**src/rtl/thiele_exec_observer.sv**
```systemverilog
// thiele_exec_observer
// Watches the Thiele CPU's PC, instruction and counter channels. Each observed
// cycle is folded into a rolling HASH_W-bit digest, and a saturating 64-bit
// mu-total is accumulated alongside it. A run ends either on the halt opcode,
// after a settle window, or when a programmable cycle timeout expires. One
// result record is then offered over a valid/ready handshake.
//
// Optional feature macro: OBS_STALL_DETECT_EN
//   When defined, a run also ends if the PC stays unchanged for STALL_LIMIT
//   cycles while in RUN (status 2'b11).
//   When undefined, there is no stall logic and status 2'b11 is never produced.
//
// Ports
//   clk, rst_n          clock; synchronous active-low reset
//   start               begin a run (IDLE only)
//   timeout_limit       cycle budget, sampled on start (0 = no timeout)
//   obs_en              observation inputs valid this cycle
//   obs_pc, obs_instr   CPU PC and the instruction at that PC
//   obs_ch              NUM_CH counter words; channel k at [k*DATA_W +: DATA_W]
//   mu_inc              mu increment, added when obs_en is high
//   busy                high in RUN and SETTLE
//   result_valid/ready  result record handshake
//   result_status       00 none, 01 halt, 10 timeout, 11 stall
//   result_hash/mu/cycles/pc  final digest, mu-total, elapsed cycles, detect PC

module thiele_exec_observer #(
    parameter int          DATA_W        = 32,
    parameter int          NUM_CH        = 4,
    parameter int          HASH_W        = 256,
    parameter logic [7:0]  HALT_OPCODE   = 8'hFF,
    parameter int          SETTLE_CYCLES = 10,
    parameter int          TIMEOUT_W     = 24,
    parameter logic [31:0] SEED          = 32'hFACEB00C,
    parameter int          STALL_LIMIT   = 64
) (
    input  logic                     clk,
    input  logic                     rst_n,
    input  logic                     start,
    input  logic [TIMEOUT_W-1:0]     timeout_limit,
    input  logic                     obs_en,
    input  logic [DATA_W-1:0]        obs_pc,
    input  logic [DATA_W-1:0]        obs_instr,
    input  logic [NUM_CH*DATA_W-1:0] obs_ch,
    input  logic [DATA_W-1:0]        mu_inc,
    output logic                     busy,
    output logic                     result_valid,
    input  logic                     result_ready,
    output logic [1:0]               result_status,
    output logic [HASH_W-1:0]        result_hash,
    output logic [63:0]              result_mu,
    output logic [TIMEOUT_W-1:0]     result_cycles,
    output logic [DATA_W-1:0]        result_pc
);

    localparam int              LANES       = HASH_W / DATA_W;
    localparam int              NWORDS      = NUM_CH + 2;
    localparam logic [DATA_W-1:0] SEED_W    = DATA_W'(SEED);
    localparam logic [7:0]      SETTLE_INIT = 8'(SETTLE_CYCLES);

    generate
        if ((HASH_W % DATA_W) != 0 || NUM_CH < 1 || NUM_CH > 8 ||
            SETTLE_CYCLES < 1 || SETTLE_CYCLES > 255 || STALL_LIMIT < 1) begin : g_bad_params
            $error("thiele_exec_observer: illegal parameter combination");
        end
    endgenerate

    typedef enum logic [1:0] {
        S_IDLE   = 2'd0,
        S_RUN    = 2'd1,
        S_SETTLE = 2'd2,
        S_DONE   = 2'd3
    } state_t;

    state_t                  r_state, w_state_nxt;

    logic [HASH_W-1:0]       r_lanes;
    logic [63:0]             r_mu;
    logic [TIMEOUT_W-1:0]    r_cycles;
    logic [TIMEOUT_W-1:0]    r_limit;
    logic [7:0]              r_settle;
    logic [DATA_W-1:0]       r_halt_pc;

    logic [1:0]              r_res_status;
    logic [HASH_W-1:0]       r_res_hash;
    logic [63:0]             r_res_mu;
    logic [TIMEOUT_W-1:0]    r_res_cycles;
    logic [DATA_W-1:0]       r_res_pc;

    logic [NWORDS*DATA_W-1:0] w_words;
    logic [DATA_W-1:0]       w_cyc_low;
    logic [HASH_W-1:0]       w_lanes_seed;
    logic [HASH_W-1:0]       w_lanes_abs;
    logic [HASH_W-1:0]       w_lanes_nxt;
    logic [64:0]             w_mu_sum;
    logic [63:0]             w_mu_nxt;
    logic [TIMEOUT_W-1:0]    w_cycles_inc;
    logic [TIMEOUT_W:0]      w_cycles_p1;
    logic                    w_halt_det;
    logic                    w_timeout_det;
    logic                    w_stall_det;
    logic                    w_finish;
    logic [1:0]              w_fin_status;
    logic [DATA_W-1:0]       w_fin_pc;

    // Word list W = {pc, instr, ch0..chN-1}, word 0 in the low bits.
    assign w_words   = {obs_ch, obs_instr, obs_pc};
    assign w_cyc_low = DATA_W'(r_cycles);

    generate
        for (genvar g = 0; g < LANES; g++) begin : g_lane
            localparam int WI = g % NWORDS;
            assign w_lanes_seed[g*DATA_W +: DATA_W] = SEED_W ^ DATA_W'(g);
            assign w_lanes_abs[g*DATA_W +: DATA_W] =
                {r_lanes[g*DATA_W +: DATA_W-1], r_lanes[(g+1)*DATA_W-1]}
                ^ w_words[WI*DATA_W +: DATA_W]
                ^ w_cyc_low;
        end
    endgenerate

    assign w_lanes_nxt = obs_en ? w_lanes_abs : r_lanes;

    // One extra carry bit makes saturation a simple overflow test.
    assign w_mu_sum = {1'b0, r_mu} + {{(65-DATA_W){1'b0}}, mu_inc};
    assign w_mu_nxt = !obs_en     ? r_mu :
                      w_mu_sum[64] ? 64'hFFFF_FFFF_FFFF_FFFF : w_mu_sum[63:0];

    assign w_cycles_inc  = (&r_cycles) ? r_cycles : r_cycles + TIMEOUT_W'(1);
    // Compare one bit wider so a saturated counter can never alias to a limit.
    assign w_cycles_p1   = {1'b0, r_cycles} + (TIMEOUT_W+1)'(1);
    assign w_halt_det    = obs_en && (obs_instr[DATA_W-1 -: 8] == HALT_OPCODE);
    assign w_timeout_det = (r_limit != '0) && (w_cycles_p1 == {1'b0, r_limit});

`ifdef OBS_STALL_DETECT_EN
    localparam int STALL_W = $clog2(STALL_LIMIT + 1);

    logic [STALL_W-1:0] r_stall;
    logic [STALL_W-1:0] w_stall_nxt;
    logic [DATA_W-1:0]  r_prev_pc;

    assign w_stall_nxt = (obs_en && (obs_pc != r_prev_pc)) ? '0 : r_stall + STALL_W'(1);
    assign w_stall_det = (w_stall_nxt == STALL_W'(STALL_LIMIT));

    always_ff @(posedge clk) begin
        if (!rst_n) begin
            r_stall   <= '0;
            r_prev_pc <= '0;
        end else if (r_state == S_IDLE && start) begin
            r_stall   <= '0;
            r_prev_pc <= '0;
        end else if (r_state == S_RUN) begin
            r_stall <= w_stall_nxt;
            if (obs_en) r_prev_pc <= obs_pc;
        end
    end
`else
    assign w_stall_det = 1'b0;
`endif

    always_ff @(posedge clk) begin
        if (!rst_n) r_state <= S_IDLE;
        else        r_state <= w_state_nxt;
    end

    always_comb begin
        w_state_nxt  = r_state;
        w_finish     = 1'b0;
        w_fin_status = 2'b00;
        w_fin_pc     = obs_pc;
        case (r_state)
            S_IDLE: begin
                if (start) w_state_nxt = S_RUN;
            end
            S_RUN: begin
                if (w_halt_det) begin
                    w_state_nxt = S_SETTLE;
                end else if (w_timeout_det) begin
                    w_state_nxt  = S_DONE;
                    w_finish     = 1'b1;
                    w_fin_status = 2'b10;
                end else if (w_stall_det) begin
                    w_state_nxt  = S_DONE;
                    w_finish     = 1'b1;
                    w_fin_status = 2'b11;
                end
            end
            S_SETTLE: begin
                // Last settle cycle: counter is about to reach zero.
                if (r_settle == 8'd1) begin
                    w_state_nxt  = S_DONE;
                    w_finish     = 1'b1;
                    w_fin_status = 2'b01;
                    w_fin_pc     = r_halt_pc;
                end
            end
            S_DONE: begin
                if (result_ready) w_state_nxt = S_IDLE;
            end
            default: w_state_nxt = S_IDLE;
        endcase
    end

    always_ff @(posedge clk) begin
        if (!rst_n) begin
            r_lanes      <= w_lanes_seed;
            r_mu         <= '0;
            r_cycles     <= '0;
            r_limit      <= '0;
            r_settle     <= '0;
            r_halt_pc    <= '0;
            r_res_status <= '0;
            r_res_hash   <= '0;
            r_res_mu     <= '0;
            r_res_cycles <= '0;
            r_res_pc     <= '0;
        end else begin
            case (r_state)
                S_IDLE: begin
                    if (start) begin
                        r_lanes  <= w_lanes_seed;
                        r_mu     <= '0;
                        r_cycles <= '0;
                        r_limit  <= timeout_limit;
                    end
                end
                S_RUN, S_SETTLE: begin
                    r_lanes  <= w_lanes_nxt;
                    r_mu     <= w_mu_nxt;
                    r_cycles <= w_cycles_inc;
                    if (r_state == S_RUN && w_halt_det) begin
                        r_halt_pc <= obs_pc;
                        r_settle  <= SETTLE_INIT;
                    end else if (r_state == S_SETTLE) begin
                        r_settle <= r_settle - 8'd1;
                    end
                end
                default: ;
            endcase

            // The finishing cycle is absorbed, so the record takes the next-state values.
            if (w_finish) begin
                r_res_status <= w_fin_status;
                r_res_hash   <= w_lanes_nxt;
                r_res_mu     <= w_mu_nxt;
                r_res_cycles <= w_cycles_inc;
                r_res_pc     <= w_fin_pc;
            end
        end
    end

    assign busy          = (r_state == S_RUN) || (r_state == S_SETTLE);
    assign result_valid  = (r_state == S_DONE);
    assign result_status = r_res_status;
    assign result_hash   = r_res_hash;
    assign result_mu     = r_res_mu;
    assign result_cycles = r_res_cycles;
    assign result_pc     = r_res_pc;

endmodule
```
**config.mk**
```make
export PLATFORM = ihp-sg13g2
export DESIGN_NAME = thiele_exec_observer
export DESIGN_NICKNAME = d
export VERILOG_FILES = /design/src/rtl/thiele_exec_observer.sv
export SDC_FILE = /design/constraint.sdc
export NUM_CORES = 2
export LEC_CHECK = 0
export ABC_AREA = 1
export BUFFER_PORTS_ARGS = -buffer_cell sg13g2_buf_2
export CAP_MARGIN = 25
export CORE_MARGIN = 18
export CORE_UTILIZATION = 64
export CTS_CLUSTER_DIAMETER = 100
export DETAILED_ROUTE_END_ITERATION = 10
export PLACE_DENSITY = 0.95
export SLEW_MARGIN = 20
export SYNTH_ARGS = -nofsm -noshare
export SYNTH_HDL_FRONTEND = slang
export SYNTH_SLANG_ARGS = --single-unit
```
**constraint.sdc**
```tcl
create_clock -name clk -period 7.53 [get_ports clk]
set_clock_uncertainty 0.15 [all_clocks]
set_input_delay 0.3765 -clock clk [delete_from_list [all_inputs] [get_ports clk]]
set_output_delay 0.3765 -clock clk [all_outputs]
set_load 0.03 [all_outputs]
```
### Word level (Yosys, flattened, before mapping)

Index checks and enable logic that the tools add are counted.

| word-level totals | value |
|---|---|
| register bits | 788 |
| bits of input ports | 253 |
| output and inout port bits | 380 |
| logic and storage cells | 85 |

| cells by class | value |
|---|---|
| add/sub/neg operators | 4 |
| equality and inequality tests | 10 |
| muxes and demuxes | 28 |
| bitwise operators | 16 |
| reduce and logical (&&, ||, !) cells | 15 |

Operator list:

| cell | number |
|---|---|
| 256-bit two-way mux | 2 |
| 256-bit case mux with 2 select lines | 1 |
| 32-bit by 24-bit XOR with 32-bit output | 8 |
| 32-bit XOR | 8 |
| 64-bit two-way mux | 3 |
| 64-bit case mux with 2 select lines | 1 |
| 64-bit by 32-bit adder with 65-bit output | 1 |
| 32-bit two-way mux | 2 |
| 24-bit two-way mux | 2 |
| 24-bit case mux with 2 select lines | 1 |
| 24-bit by 1-bit adder with 25-bit output, second input constant | 1 |
| 25-bit by 24-bit equality test with 1-bit output | 1 |
| 24-bit by 1-bit adder with 24-bit output, second input constant | 1 |
| 24-bit AND reduction | 1 |
| 24-bit nonzero test | 1 |
| 8-bit two-way mux | 2 |
| 2-bit two-way mux | 7 |
| 8-bit by 1-bit equality test with 1-bit output, second input constant | 1 |
| 8-bit equality test, second input constant | 1 |
| 2-bit case mux with 4 select lines | 1 |
| 2-bit AND reduction | 4 |
| 8-bit by 1-bit subtractor with 8-bit output, second input constant | 1 |
| 2-bit equality test, second input constant | 2 |
| 1-bit two-way mux | 4 |
| other kinds (12) | 16 |

### Longest topological paths before layout

| depth | value |
|---|---|
| word-level depth | 6 |
| gate-level depth with buffers | 35 |
| gate-level depth less buffers | 33 |

### Worst setup path after synthesis

Ideal clock, no wire load.

| timing path | value |
|---|---|
| path kind | reg-to-reg |
| start | register r_cycles[2] |
| end | register r_res_pc[31] (netlist: result_pc[31]) |
| setup time | 0.122 ns |
| data arrival time | 2.630 ns |
| required time | 7.258 ns |
| setup slack | 4.628 ns |
| cell stages (with the launch flop) | 28 |
| buffers on the path | 5 |
| cells stage by stage | dfrbpq_1 buf_16 nand3_1 buf_4 nor2_2 nand2_2 nor2_2 nand2_2 nor2_2 inv_2 nor4_2 nand4_1 nor2_2 nand3_1 nor2_2 inv_2 nor2_2 xnor2_1 xnor2_1 nor4_2 nand4_1 nand2b_2 nand2_2 buf_16 buf_16 buf_16 o21ai_1 a21oi_2 |

| on the way | value |
|---|---|
| word-level cells in the longest chain between the ends | 6 |

RTL lines:

| what | line | text |
|---|---|---|
| from (decl) | 78 | `logic [TIMEOUT_W-1:0] r_cycles;` |
| from (signal assigned) | 228 | `r_cycles <= w_cycles_inc;` |
| 24-bit by 1-bit adder with 25-bit output | 129 | `assign w_cycles_p1 = {1'b0, r_cycles} + (TIMEOUT_W+1)'(1);` |
| 25-bit by 24-bit equality test with 1-bit output | 131 | `assign w_timeout_det = (r_limit != '0) && (w_cycles_p1 == {1'b0, r_limit});` |
| 1-bit logical AND | 131 |  |
| 1-bit two-way mux | 176 | `end else if (w_timeout_det) begin` |
| 1-bit two-way mux | 174 | `if (w_halt_det) begin` |
| 1-bit case mux with 2 select lines | 169 | `case (r_state)` |
| to (signal assigned) | 245 | `r_res_pc <= w_fin_pc;` |
| to (decl) | 87 | `logic [DATA_W-1:0] r_res_pc;` |

Every way passes these cells.
A chain may end at the register's enable or synchronous reset.

### Final worst setup path

| timing path | value |
|---|---|
| start | register r_cycles[3] |
| end | register r_res_hash[56] (netlist: result_hash[56]) |

| on the way | value |
|---|---|
| word-level cells in the longest chain between the ends | 6 |

RTL lines:

| what | line | text |
|---|---|---|
| 24-bit by 1-bit adder with 25-bit output | 129 |  |
| 25-bit by 24-bit equality test with 1-bit output | 131 |  |
| 1-bit logical AND | 131 |  |
| 1-bit two-way mux | 176 |  |
| 1-bit two-way mux | 174 |  |
| 1-bit case mux with 2 select lines | 169 |  |
| to (signal assigned) | 242 | `r_res_hash <= w_lanes_nxt;` |
| to (decl) | 84 | `logic [HASH_W-1:0] r_res_hash;` |

Every way passes these cells.

==> impl_metrics.env <==
export IMPL_grt_pass1_vias=40830
export IMPL_io_pins=633
export IMPL_drv_fanout=2
export IMPL_die_height_um=396.8
export IMPL_slowest_stage="dfrbpq_1"
export IMPL_antenna_left=0
export IMPL_synth_main_ff_cell="dfrbpq_1"
export IMPL_yosysUniqueCellTypes=42
export IMPL_ys_seq_area_share_pct=46.35
export IMPL_yosys_top_cells_area="dfrbpq_1 46%, o21ai_1 7.6%, nand2_1 6.8%"
export IMPL_dr_pass1_iters=7
export IMPL_yosys_mux_area_fraction_pct=0.6317
export IMPL_cts_resized=0
export IMPL_n_tap_cell=0
export IMPL_grt_use_metal3_pct=26.09
export IMPL_setup_ws_ns=2.076
export IMPL_wl_um=229300
export IMPL_syn_to_final_growth_pct=16.33
export IMPL_vias=43670
export IMPL_regArea_um2=38600
export IMPL_required_ns=7.61
export IMPL_cts_tree="built"
export IMPL_violations="max-fanout violations"
export IMPL_cp_max_fo=8
export IMPL_grt_pass1_wl_um=331500
export IMPL_first_iter_violations=4888
export IMPL_syn_inst=5115
export IMPL_worstSetupEndpointType="register"
export IMPL_core_area_um2=129400
export IMPL_grt_max_degree=17
export IMPL_hold_path_class="in2reg"
export IMPL_place_ws_ns=2.473
export IMPL_fin_area_um2=96900
export IMPL_rows=95
export IMPL_synth_comb_area_leader="compound AO/OA/AOI/OAI gates"
export IMPL_h_tree_depth=4
export IMPL_die_width_um=396.8
export IMPL_relSlewSlack_pct=71.61
export IMPL_p_per_area_nw_per_um2=136.7
export IMPL_worst_setup_path_type="reg2reg"
export IMPL_antenna_found_initial=2
export IMPL_cts_buffers_inserted=116
export IMPL_detail_route_wl_per_cell_um=33.99
export IMPL_start_util_pct=64.35
export IMPL_period_share_pct=72.42
export IMPL_multi_input_area_um2=35220
export IMPL_synth_most_common_cell="dfrbpq_1"
export IMPL_crit_arrival_ns=5.53
export IMPL_root_buffer="buf_16"
export IMPL_fin_setup_tns_ns=0
export IMPL_tightest_slew_ns=0.7120
export IMPL_clkSinkCount=788
export IMPL_status="finished with violations"
export IMPL_critPathLaunchType="register"
export IMPL_synth_simple_area_share_pct=14.59
export IMPL_max_stage_delay_ns=0.39
export IMPL_cts_setup_buffers=0
export IMPL_grt_remaining_overflow=0
export IMPL_dpl_hpwl_um=166500
export IMPL_synth_area_leader_cell="dfrbpq_1"
export IMPL_path_buf_inv=10
export IMPL_vdd_ir_drop_max_v=0.002759
export IMPL_min_period_ns=5.454
export IMPL_max_clock_freq_mhz=183.4
export IMPL_drc_errors=0
export IMPL_dieArea_um2=157400
export IMPL_grtUsageTotal_pct=18.25
export IMPL_finalMaxSlewViolations=0
export IMPL_synth_avg_cell_area_um2=16.28
export IMPL_synth_xor_area_share_pct=8.104
export IMPL_ys_ff_latch=788
export IMPL_gp_congestion=0.6166
export IMPL_setup_viol=0
export IMPL_clk_latency_ns=0.37
export IMPL_power_leakage_nw=2823
export IMPL_crit_family="simple AND/OR/NAND/NOR gates"
export IMPL_fillerInstances=4920
export IMPL_clock_path_buffers=3
export IMPL_use_metal2_pct=44.86
export IMPL_final_nets=6984
export IMPL_drive_gt1_share_pct=17.97
export IMPL_synth_commonest_cells="788 x dfrbpq_1, 783 x nand2_1, 695 x o21ai_1"
export IMPL_grt_busiest_layer="Metal2"
export IMPL_metal4_usage_pct=4.295
export IMPL_portBuffers=632
export IMPL_maxCapViolCount=0
export IMPL_synth_compound_area_share_pct=18.96
export IMPL_synth_top_area_share_pct=46.35
export IMPL_yosysWarnings=1
export IMPL_cpMostUsedCell="buf_1"
export IMPL_via_per_inst=6.474
export IMPL_netlist_area_um2=83290
export IMPL_rsz0062_at_grt="no"
export IMPL_hold_viol_final=0
export IMPL_placed_cell_area_um2=91020
export IMPL_hold_buffers=0
export IMPL_clk_pin_slew_ns=0.03
## final cells by class
class / count / area share [%]
Multi-Input combinational cell: 3524 / 36.35
Timing Repair Buffer: 1130 / 9.647
Clock inverter: 2 / 0.01498
Inverter: 383 / 2.196
Sequential cell: 788 / 39.84
Tie cell: 788 / 5.902
Antenna cell: 2 / 0.01123
Clock buffer: 129 / 6.039
## metrics by stage
stage / hold WS, ns / power [W] / util [%] / instances
after CTS: 0.02402 / 0.01313 / 74.85 / 6744
after floorplan: 0.1185 / 0.008629 / - / 5902
after detailed placement: 0.1283 / 0.009254 / 70.31 / 6613
after global placement: 0.1259 / 0.009118 / 70.31 / 6613
final: 0.09202 / 0.01325 / 74.85 / 6746
after global routing: 0.02523 / 0.01360 / 74.85 / 6746
## power by group
part | total, W | internal (W) | switching, W
sequential | 0.00668 | 0.00637 | 0.000308
clock | 0.00382 | 0.00248 | 0.00133
combinational | 0.00275 | 0.000898 | 0.00185
## worst min-delay path, cell delays in order
cell and delay, ns:
buf_2 0.06, o21ai_1 0.09, a21oi_1 0.04
## sequential cells by signal, summed over array words and instances, names as in the netlist, 24 cells and up
signal and flops:
r_cycles 24, r_halt_pc 32, r_lanes 256, r_limit 24
r_mu 64, result_cycles 24, result_hash 256, result_mu 64
result_pc 32
## cell families (layout without fill, tap and decap cells)
group	after synthesis	in the layout
AO/OA/AOI/OAI	1533	1533
XOR/XNOR	465	465
buffers and inverters	802	1644
flip-flops	788	788
multiplexers	29	29
other	1	790
AND/OR/NAND/NOR	1497	1497
## per-layer routing
metal | up-vias | wire length [µm]
Metal2 | 20240 | 104500
Metal1 | 19820 | -
Metal4 | 144 | 30960
Metal5 | - | 1158
Metal3 | 3468 | 92640
## final timing paths
kind | from | to | slack [ns] | cells past startpoint
worst max-delay path | r_cycles[3] | result_hash[56] | 2.08 | 29
worst min-delay path | timeout_limit[4] | r_limit[4] | 0.09 | 3
worst max register to register | r_cycles[3] | result_hash[56] | 2.08 | 29
worst min register to register | result_cycles[18] | result_cycles[18] | 0.14 | 2
## cell usage in the layout (no fill, tap or decap), types with 16 or more instances in the layout
master,n
nand2_2,38
mux2_1,29
nand2_1,783
inv_1,367
a21oi_2,320
nor2_2,60
nand4_1,18
nand3_1,64
a21oi_1,442
nor3_1,25
tiehi,788
xnor2_1,383
dfrbpq_1,788
nor2b_1,32
buf_16,129
nand2b_1,198
buf_2,632
o21ai_1,695
xor2_1,82
nor2_1,231
buf_1,498
inv_2,16
a22oi_1,72
Note: power is estimated with default switching activity, not from simulation.
